`config.mk`:
```
export PLATFORM = asap7
export DESIGN_NAME = memory_access
export DESIGN_NICKNAME = d
export VERILOG_FILES = /design/src/rtl/riscv_pkg.sv /design/src/rtl/load_align.sv /design/src/rtl/memory_access.sv
export SDC_FILE = /design/constraint.sdc
export NUM_CORES = 1
export LEC_CHECK = 0
export BUFFER_PORTS_ARGS = -buffer_cell BUFx4_ASAP7_75t_R
export CORE_MARGIN = 3
export CORE_UTILIZATION = 43
export CORNER = TC
export CTS_BUF_LIST = BUFx4_ASAP7_75t_R BUFx8_ASAP7_75t_R
export DETAILED_ROUTE_END_ITERATION = 8
export PLACE_DENSITY = 0.76
export SYNTH_ARGS = -nofsm -noshare
export SYNTH_HDL_FRONTEND = slang
export SYNTH_SLANG_ARGS = --single-unit
```
`constraint.sdc`:
```
# times in ps, capacitances in fF
create_clock -name clk_i -period 508 [get_ports clk_i]
set_clock_uncertainty 5 [all_clocks]
set_input_delay 50.8 -clock clk_i [delete_from_list [all_inputs] [get_ports clk_i]]
set_output_delay 50.8 -clock clk_i [all_outputs]
set_load 1 [all_outputs]
```
`src/rtl/riscv_pkg.sv`:
```
// -----------------------------------------------------------------------------
// riscv_pkg
//   Shared core types: datapath width, decoded operation encoding, the register
//   write-back port carried down the pipeline, and the MEM-stage bus FSM and
//   access-size encodings.
// -----------------------------------------------------------------------------
package riscv_pkg;

  localparam int XLEN = 32;

  // UNKNOWN is encoding 0 so a cleared pipeline register decodes as a bubble.
  typedef enum logic [4:0] {
    UNKNOWN,
    LUI, AUIPC, JAL, JALR,
    BEQ, BNE, BLT, BGE, BLTU, BGEU,
    LB, LH, LW, LBU, LHU,
    SB, SH, SW,
    ADDI, ADD, SUB, AND, OR, XOR
  } operation_e;

  typedef struct packed {
    logic [4:0]      addr;
    logic [XLEN-1:0] data;
    logic            valid;
  } rd_port_t;

  typedef enum logic [1:0] {
    IDLE,
    WAIT_GNT,
    WAIT_RVALID
  } mem_state_e;

  typedef enum logic [1:0] {
    BYTE,
    HALF,
    WORD
  } mem_size_e;

  function automatic logic is_load_op(input operation_e op);
    return op inside {LB, LH, LW, LBU, LHU};
  endfunction

  function automatic mem_size_e op_size(input operation_e op);
    case (op)
      LB, LBU, SB: return BYTE;
      LH, LHU, SH: return HALF;
      default:     return WORD;
    endcase
  endfunction

endpackage

```
`src/rtl/load_align.sv`:
```
// -----------------------------------------------------------------------------
// load_align
//   Selects the addressed byte/half/word lane out of a bus read word and
//   sign- or zero-extends it according to the load operation.
//   rdata_i     : raw word from the data bus
//   offset_i    : ea[1:0] of the load
//   operation_i : LB/LH/LW/LBU/LHU (anything else passes the lane through)
//   data_o      : extended XLEN result
// -----------------------------------------------------------------------------
module load_align
  import riscv_pkg::*;
(
  input  logic [XLEN-1:0] rdata_i,
  input  logic [1:0]      offset_i,
  input  operation_e      operation_i,
  output logic [XLEN-1:0] data_o
);

  logic [XLEN-1:0] lane;

  assign lane = rdata_i >> {offset_i, 3'b000};

  // NOTE: data_o is given a value before the case so every path assigns it
  // and no latch is inferred.
  always_comb begin
    data_o = lane;
    case (operation_i)
      LB:      data_o = {{(XLEN-8){lane[7]}},   lane[7:0]};
      LBU:     data_o = {{(XLEN-8){1'b0}},      lane[7:0]};
      LH:      data_o = {{(XLEN-16){lane[15]}}, lane[15:0]};
      LHU:     data_o = {{(XLEN-16){1'b0}},     lane[15:0]};
      default: data_o = lane;
    endcase
  end

endmodule

```
`src/rtl/memory_access.sv`:
```
// -----------------------------------------------------------------------------
// memory_access
//   MEM pipeline stage. Issues loads/stores on a req/gnt/rvalid data bus,
//   stalls upstream while an access is outstanding and registers MEM/WB.
//   clk_i, rstn_i          : clock, asynchronous active-low reset
//   pcM_i .. rdM_port_i    : EX/MEM register contents
//   memM_wrt_ena_i         : store request
//   memM_wrt_data_i        : effective address (rs1+imm) -- historical name
//   memM_wrt_addr_i        : store data (rs2)            -- historical name
//   dmem_*                 : data-memory bus
//   stallM_o               : combinational stall for IF..EX and EX/MEM
//   pcM_o .. rdM_port_o    : MEM/WB register
//   misaligned_o/bus_err_o : one-cycle exception pulses
// -----------------------------------------------------------------------------
module memory_access
  import riscv_pkg::*;
#(
  parameter int TIMEOUT_CYCLES = 255
) (
  input  logic            clk_i,
  input  logic            rstn_i,
  input  logic [XLEN-1:0] pcM_i,
  input  logic [XLEN-1:0] instrM_i,
  input  operation_e      operationM_i,
  input  rd_port_t        rdM_port_i,
  input  logic            memM_wrt_ena_i,
  input  logic [XLEN-1:0] memM_wrt_data_i,
  input  logic [XLEN-1:0] memM_wrt_addr_i,
  output logic            dmem_req_o,
  output logic            dmem_we_o,
  output logic [XLEN-1:0] dmem_addr_o,
  output logic [3:0]      dmem_be_o,
  output logic [XLEN-1:0] dmem_wdata_o,
  input  logic            dmem_gnt_i,
  input  logic            dmem_rvalid_i,
  input  logic [XLEN-1:0] dmem_rdata_i,
  output logic            stallM_o,
  output logic [XLEN-1:0] pcM_o,
  output logic [XLEN-1:0] instrM_o,
  output operation_e      operationM_o,
  output rd_port_t        rdM_port_o,
  output logic            misaligned_o,
  output logic            bus_err_o
);

  localparam int CNT_W = $clog2(TIMEOUT_CYCLES + 1);

  mem_state_e      state_q, state_d;
  logic [CNT_W-1:0] cnt_q;
  logic [XLEN-1:0] ea, rs2, load_data;
  mem_size_e       size;
  logic            is_load, is_store, access, misaligned, misaligned_hit;
  logic            req, stall, complete, abort, timeout_hit;
  rd_port_t        wb_rd;

  assign ea       = memM_wrt_data_i;
  assign rs2      = memM_wrt_addr_i;
  assign size     = op_size(operationM_i);
  assign is_store = memM_wrt_ena_i;
  assign is_load  = is_load_op(operationM_i) && rdM_port_i.valid;
  assign access   = is_load || is_store;

  assign misaligned = access && (((size == WORD) && (ea[1:0] != 2'b00)) ||
                                 ((size == HALF) && ea[0]));
  assign misaligned_hit = (state_q == IDLE) && misaligned;

  // Address/strobes/data come straight from EX/MEM, which the stall freezes,
  // so they stay stable for the whole WAIT_GNT period without extra flops.
  assign dmem_we_o   = is_store;
  assign dmem_addr_o = {ea[XLEN-1:2], 2'b00};

  always_comb begin
    dmem_be_o    = 4'b1111;
    dmem_wdata_o = rs2;
    case (size)
      BYTE: begin
        dmem_be_o    = 4'b0001 << ea[1:0];
        dmem_wdata_o = {4{rs2[7:0]}};
      end
      HALF: begin
        dmem_be_o    = 4'b0011 << {ea[1], 1'b0};
        dmem_wdata_o = {2{rs2[15:0]}};
      end
      default: begin
        dmem_be_o    = 4'b1111;
        dmem_wdata_o = rs2;
      end
    endcase
  end

  assign timeout_hit = (cnt_q == CNT_W'(TIMEOUT_CYCLES - 1));

  // Next state and bus/stall outputs. Completion takes priority over timeout.
  always_comb begin
    state_d  = state_q;
    req      = 1'b0;
    stall    = 1'b0;
    complete = 1'b0;
    abort    = 1'b0;
    case (state_q)
      IDLE: begin
        if (access && !misaligned) begin
          req = 1'b1;
          if (dmem_gnt_i && is_store) begin
            complete = 1'b1;
          end else begin
            stall   = 1'b1;
            state_d = dmem_gnt_i ? WAIT_RVALID : WAIT_GNT;
          end
        end
      end
      WAIT_GNT: begin
        req = 1'b1;
        if (dmem_gnt_i && is_store) begin
          complete = 1'b1;
          state_d  = IDLE;
        end else if (timeout_hit) begin
          abort   = 1'b1;
          state_d = IDLE;
        end else begin
          stall = 1'b1;
          if (dmem_gnt_i) state_d = WAIT_RVALID;
        end
      end
      WAIT_RVALID: begin
        if (dmem_rvalid_i) begin
          complete = 1'b1;
          state_d  = IDLE;
        end else if (timeout_hit) begin
          abort   = 1'b1;
          state_d = IDLE;
        end else begin
          stall = 1'b1;
        end
      end
      default: state_d = IDLE;
    endcase
  end

  // Reset must silence the bus and release the pipeline immediately, even
  // though the EX/MEM inputs may still describe an access.
  assign dmem_req_o = req   && rstn_i;
  assign stallM_o   = stall && rstn_i;

  load_align u_load_align (
    .rdata_i     (dmem_rdata_i),
    .offset_i    (ea[1:0]),
    .operation_i (operationM_i),
    .data_o      (load_data)
  );

  always_comb begin
    wb_rd = rdM_port_i;
    if (complete && !is_store) begin
      wb_rd = '{addr: rdM_port_i.addr, data: load_data, valid: 1'b1};
    end else if (is_store || misaligned_hit || abort) begin
      wb_rd.valid = 1'b0;
    end
  end

  // NOTE: sequential state uses non-blocking assignments so every flop samples
  // pre-edge values regardless of process ordering.
  always_ff @(posedge clk_i or negedge rstn_i) begin
    if (!rstn_i) begin
      state_q <= IDLE;
      cnt_q   <= '0;
    end else begin
      state_q <= state_d;
      // Counts cycles spent in WAIT_GNT + WAIT_RVALID for one access.
      if (state_q == IDLE || state_d == IDLE) cnt_q <= '0;
      else                                    cnt_q <= cnt_q + 1'b1;
    end
  end

  always_ff @(posedge clk_i or negedge rstn_i) begin
    if (!rstn_i) begin
      pcM_o        <= '0;
      instrM_o     <= '0;
      operationM_o <= UNKNOWN;
      rdM_port_o   <= '0;
      misaligned_o <= 1'b0;
      bus_err_o    <= 1'b0;
    end else begin
      misaligned_o <= misaligned_hit;
      bus_err_o    <= abort;
      if (stall) begin
        pcM_o        <= '0;
        instrM_o     <= '0;
        operationM_o <= UNKNOWN;
        rdM_port_o   <= '0;
      end else begin
        pcM_o        <= pcM_i;
        instrM_o     <= instrM_i;
        operationM_o <= operationM_i;
        rdM_port_o   <= wb_rd;
      end
    end
  end

endmodule

```
==> results_dict.tcl, run 1 <==
set metrics [dict create \
    required_ps 452 \
    drive_gt1_share_pct 53.8 \
    synth.avg_cell_area_um2 0.136 \
    std_cell_rows 53 \
    port_buffers 325 \
    initial_core_util_pct 44.5 \
    cts_tree "built" \
    die_w_um 20.8 \
    synth.most_common_cell "INVx1" \
    worstSetupPathType "reg2out" \
    finalSetupViolCount 0 \
    grt_pass1_wl_mm 4.66 \
    cts-htree-levels 4 \
    vias 7947 \
    die_y_um 20.8 \
    coreArea_um2 211 \
    worstSetupEndpointType "output pin" \
    post-route-min-period_ps 473 \
    synth_top_area_cell "DFFASRHQNx1" \
    grt_max_degree 95 \
    grt.total_usage_pct 8.92 \
    gp_congestion 0.582 \
    drt_wl_total_mm 3.28 \
    slew_headroom_pct 42.1 \
    grt_pass1_vias 7655 \
    synth_ff_type "DFFASRHQNx1" \
    rsz0062_at_grt "no" \
    yosysSeqAreaShare_pct 48.1 \
    die_area_um2 431 \
    clk_pin_slew_ps 17 \
    num-nets-final 1367 \
    cts.sinks 119 \
    hold_viol_final 0 \
    drt_iter0_markers 208 \
    powerDensity_mw_per_mm2 5320 \
    timing.hold.ws_ps 5.98 \
    num_io_pins 388 \
    dr.pass1.iters 4 \
    numCtsBuffers 17 \
    root_buffer "BUFx4" \
    avgRoutedWirePerCell_um 2.56 \
    worst-path-max-fanout 6 \
    hp-class "in2reg" \
    yosysWarnings 1 \
    p_leak_nw 111 \
    drtAntennaViolNets 0 \
    diodes 0 \
    max-vdd-ir-drop_mv 2.29 \
    drc_errors 0 \
    maxCapViolCount 0 \
    syn2layout_area_growth_pct 49.4 \
    slew_violations 0 \
    ys_ff_latch 119 \
    wl_m4_um 719 \
    clockBufferDepth 2 \
    async_flop_share_pct 100 \
    clk_latency_ps 78 \
    critPathLaunchType "flop" \
    gr-total-overflow 0 \
    fmax_mhz 2110 \
    dp_hpwl_mm 2.70 \
    fin_setup_tns_ps 0 \
    wl_m3_mm 1.26 \
    syn_inst 688 \
    wl_m2_um 899 \
    yosysTopAreaCellShare_pct 48.1 \
    finalCritPeriodShare_pct 93.2 \
    yosys-top-cells-area "DFFASRHQNx1 (48%), AND2x2 (9.0%), AO21x1 (8.3%)" \
    status "finished, final reports clean" \
    synth_area_um2 93.8 \
    synthTopCellsByCount "INVx1 (124), DFFASRHQNx1 (119), AND2x2 (96)" \
    arrival_ps 418 \
    worstMarginPinSlew_ps 185 \
    yosys.cell_types.count 30 \
    viasPerCell 6.22 \
    post-cts-setup-buffers 0 \
]
## final timing paths
path / start / depth (start not counted) / to / slack (ps)
max: cnt_q[1] / 7 / stallM_o / 35
min: rdM_port_i[19] / 2 / rdM_port_o[19] / 6
max reg2reg: cnt_q[1] / 7 / instrM_o[12] / 55
min reg2reg: cnt_q[5] / 2 / cnt_q[5] / 68
max in group asynchronous: rstn_i / 4 / rdM_port_o[34] / 306
min in group asynchronous: rstn_i / 3 / operationM_o[2] / 20
## flip-flops by register name, summed over array words and instances (netlist names)
register / cells
instrM_o: 32
bus_err_o: 1
misaligned_o: 1
operationM_o: 5
cnt_q: 8
state_q: 2
pcM_o: 32
rdM_port_o: 38
## critical path: stages, from the launching register on
cell	delay (ps)
DFFASRHQNx1	76
OR5x1	59
OR4x1	55
OA211x2	46
AO21x1	27
OR2x2	27
OA21x2	24
BUFx4	26
## cells by family (layout without fill, tap and decap cells)
kind of cell / count (synthesis) / in the layout / share of synthesized area [%]
other: 2 / 121 / 0.0933
and+or+nand+nor: 203 / 203 / 21.2
AOI/OAI and AO/OA: 162 / 162 / 17.7
buffers and inverters: 198 / 563 / 12.2
DFF: 119 / 119 / 48.1
xor gates and xnor gates: 4 / 4 / 0.684
## repair_timing
item | 4_1_cts | 5_1_grt
hold endpoints to repair | 101 | 4
hold buffers | 72 | 3
resized for setup | 0 | 0
## metal layers
metal	GRT usage, %	share of wire [%]
M6	0.209	0.15
M2	15.0	27
M4	9.00	22
M7	0	0
M3	14.6	38
M5	6.26	12
## report_power, final
group / leakage, nW / switching (W) / internal [W]
clock network: 5.51 / 0.000121 / 0.000126
registers: 20.5 / 0.00000890 / 0.000248
logic: 85.2 / 0.0000935 / 0.000148
## layout make-up
type,count,area (µm²)
Sequential cell,119,45.1
Clock buffer,18,3.00
Multi-Input combinational cell,369,37.1
Fill cell,1048,70.9
Clock inverter,14,1.44
Inverter,124,5.42
Timing Repair Buffer,407,39.6
Tie cell,121,5.29
Tap cell,106,3.09
## through the flow
step                      std cells  utilization, %  setup WS [ps]  instance area, µm²  power [W]
after floorplan                 807               -            121                99.0   0.000382
after global placement         1171            61.7           88.4                 130   0.000492
after detailed placement       1171            61.7           83.0                 130   0.000494
after CTS                      1275            66.3           33.7                 140   0.000750
after global routing           1278            66.4           20.5                 140   0.000771
final                          1278            66.4           34.7                 140   0.000745
## placed cells by master, fill, tap and decap left out, types with 9 or more instances in the layout
cell	Yosys	layout
TIEHIx1	1	119
OA21x2	16	16
OA211x2	33	33
BUFx4	0	327
AND3x1	22	22
AO21x1	89	89
BUFx8	0	16
BUFx2	70	75
OR2x2	9	9
NAND2x1	16	16
AND2x2	96	96
AOI21x1	9	9
DFFASRHQNx1	119	119
NOR2x1	9	9
AND2x4	30	30
INVx1	124	124
Note: power is estimated with default switching activity, not from simulation.
==> run 2: changes to the inputs <==
Settings changed: RECOVER_POWER set to 25.
==> run 2 against run 1 <==
  * Combinational power about the same
  * Sequential power about the same
  * Routed wire length unchanged
  * Non-clock buffer count unchanged
  * Setup slack got worse by 0.96 ps
  * Design area about the same
  * Sequential share of layout area about the same
  * Via count unchanged
  * First-iteration DRC count unchanged
  * Register-to-register slack about the same
  * Critical endpoint unchanged
  * Largest power group unchanged
==> results_dict.tcl, run 2 (synthesis results as in run 1) <==
set metrics [dict create \
    rr_endpoint "instrM_o[12]" \
    final_common_cell "BUFx4" \
    layout_common_cells "BUFx4 (326), INVx1 (124), DFFASRHQNx1 (119), TIEHIx1 (119), AND2x2 (96)" \
    die_area_um2 431 \
    std_cell_rows 53 \
    grt_pass1_wl_mm 4.66 \
    r2r-start "cnt_q[1]" \
    final_cell_area_um2 140 \
    num_io_pins 388 \
    avgRoutedWirePerCell_um 2.56 \
    initial_core_util_pct 44.5 \
    dr.pass1.iters 4 \
    diodes 0 \
    fillCellCount 1049 \
    crit_chain "OR5x1 > OR4x1 > OA211x2 > AO21x1 > OR2x2 > OA21x2 > BUFx4" \
    gp_congestion 0.582 \
    gr-total-overflow 0 \
    worstSetupPathType "reg2out" \
    slowest_stage "DFFASRHQNx1" \
    syn2layout_area_growth_pct 49.3 \
    largest-register "rdM_port_o" \
    finalSetupViolCount 0 \
    drc_errors 0 \
    cts_tree "built" \
    slew_violations 0 \
    grt.total_usage_pct 8.92 \
    die_w_um 20.8 \
    worstSetupEndpointType "output pin" \
    wl_m4_um 719 \
    p_leak_nw 111 \
    top_regs "rdM_port_o: 38 flops, instrM_o: 32 flops, pcM_o: 32 flops" \
    hold_depth 2 \
    num-nets-final 1367 \
    power_w 0.000745 \
    rrSetupSlack_ps 55 \
    clk_pin_slew_ps 17 \
    worstHoldStart "rdM_port_i[19]" \
    maxCapViolCount 0 \
    post-route-util_pct 66.4 \
    drt_wl_total_mm 3.28 \
    vias 7947 \
    root_buffer "BUFx4" \
    worst-path-max-fanout 6 \
    max_stage_delay_ps 76 \
    arrival_ps 418 \
    largest_reg_flops 38 \
    wl_m3_mm 1.26 \
    drive_gt1_share_pct 53.8 \
    post-route-min-period_ps 474 \
    dp_hpwl_mm 2.70 \
    numCtsBuffers 17 \
    port_buffers 325 \
    required_ps 452 \
    r2r_cells 7 \
    placed_cell_area_um2 130 \
    powerDensity_mw_per_mm2 5320 \
    finalCritPeriodShare_pct 93.4 \
    hold_viol_final 0 \
    coreArea_um2 211 \
    viasPerCell 6.22 \
    cts.sinks 119 \
    whs_endpoint "rdM_port_o[19]" \
    fmax_mhz 2110 \
    drtAntennaViolNets 0 \
    slew_headroom_pct 12.5 \
    worstMarginPinSlew_ps 280 \
    hp-class "in2reg" \
    status "finished, final reports clean" \
    clockBufferDepth 2 \
    wl_m2_um 899 \
    grt_max_degree 95 \
    drt_iter0_markers 208 \
    rsz0062_at_grt "no" \
    fin_setup_tns_ps 0 \
    max-vdd-ir-drop_mv 2.29 \
    grt_pass1_vias 7655 \
    clk_latency_ps 78 \
    cts-htree-levels 4 \
    critPathLaunchType "flop" \
    die_y_um 20.8 \
]
[run 2: cell types whose count changed in the layout (fill, tap and decap cells not counted)]
| cell | previous run | this run |
|---|---|---|
| BUFx2 | 75 | 77 |
| BUFx3 | 6 | 5 |
| BUFx4 | 327 | 326 |
[run 2: repair_timing]
action | 4_1_cts | 5_1_grt
resized for setup | 0 | 0
setup buffers | 0 | 0
endpoints found under the hold margin | 101 | 4
setup endpoints to repair | 0 | 0
hold buffers | 72 | 3
[run 2: layer usage]
| layer | global-route usage [%] | vias up | share of wire, % |
|---|---|---|---|
| M4 | 9.00 | 238 | 22 |
| M5 | 6.26 | 30 | 12 |
| M1 | - | 2963 | - |
| M3 | 14.6 | 620 | 38 |
| M2 | 15.0 | 4094 | 27 |
| M6 | 0.209 | 2 | 0.15 |
| M7 | 0 | - | 0 |
[run 2: area by class of cell]
class | instances | area [µm²] | share of cell area [%]
flip-flops and latches | 119 | 45.1 | 32.2
repair buffers | 407 | 39.6 | 28.2
well taps | 106 | 3.09 | 2.21
clock inverters | 14 | 1.44 | 1.03
clock buffers | 18 | 3.00 | 2.14
inverters | 124 | 5.42 | 3.87
multi-input cells | 369 | 37.1 | 26.5
tie cells | 121 | 5.29 | 3.78
[run 2: stage by stage]
stage          setup slack, ps  std cells  hold WS [ps]
2_1_floorplan              121        807          24.6
5_1_grt                   19.6       1278         0.610
3_3_place_gp              88.4       1171          69.2
6_report                  33.7       1278          5.98
4_1_cts                   33.7       1275          1.60
3_5_place_dp              83.0       1171          68.0
[run 2: worst max path at each step]
| stage | from | endpoint | slack (ps) | cells past startpoint |
|---|---|---|---|---|
| floorplan | cnt_q[1] | instrM_o[31] | 121 | 8 |
| global placement | operationM_i[1] | dmem_wdata_o[30] | 88 | 9 |
| detailed placement | operationM_i[1] | dmem_wdata_o[29] | 83 | 9 |
| CTS | cnt_q[1] | stallM_o | 34 | 7 |
| global route | cnt_q[1] | stallM_o | 20 | 7 |
| finish | cnt_q[1] | stallM_o | 34 | 7 |
[run 2: critical path, delay by kind of cell (launching register included)]
family / cells / cell delay, ps
compound gates: 3 / 97
buf+inv: 1 / 27
flops: 1 / 76
simple gates: 3 / 140
[run 2: power breakdown]
group          internal [W]  switching (W)  leakage, nW
logic              0.000147      0.0000935         85.2
registers          0.000248     0.00000890         20.5
clock network      0.000126       0.000121         5.51
total              0.000522       0.000224          111
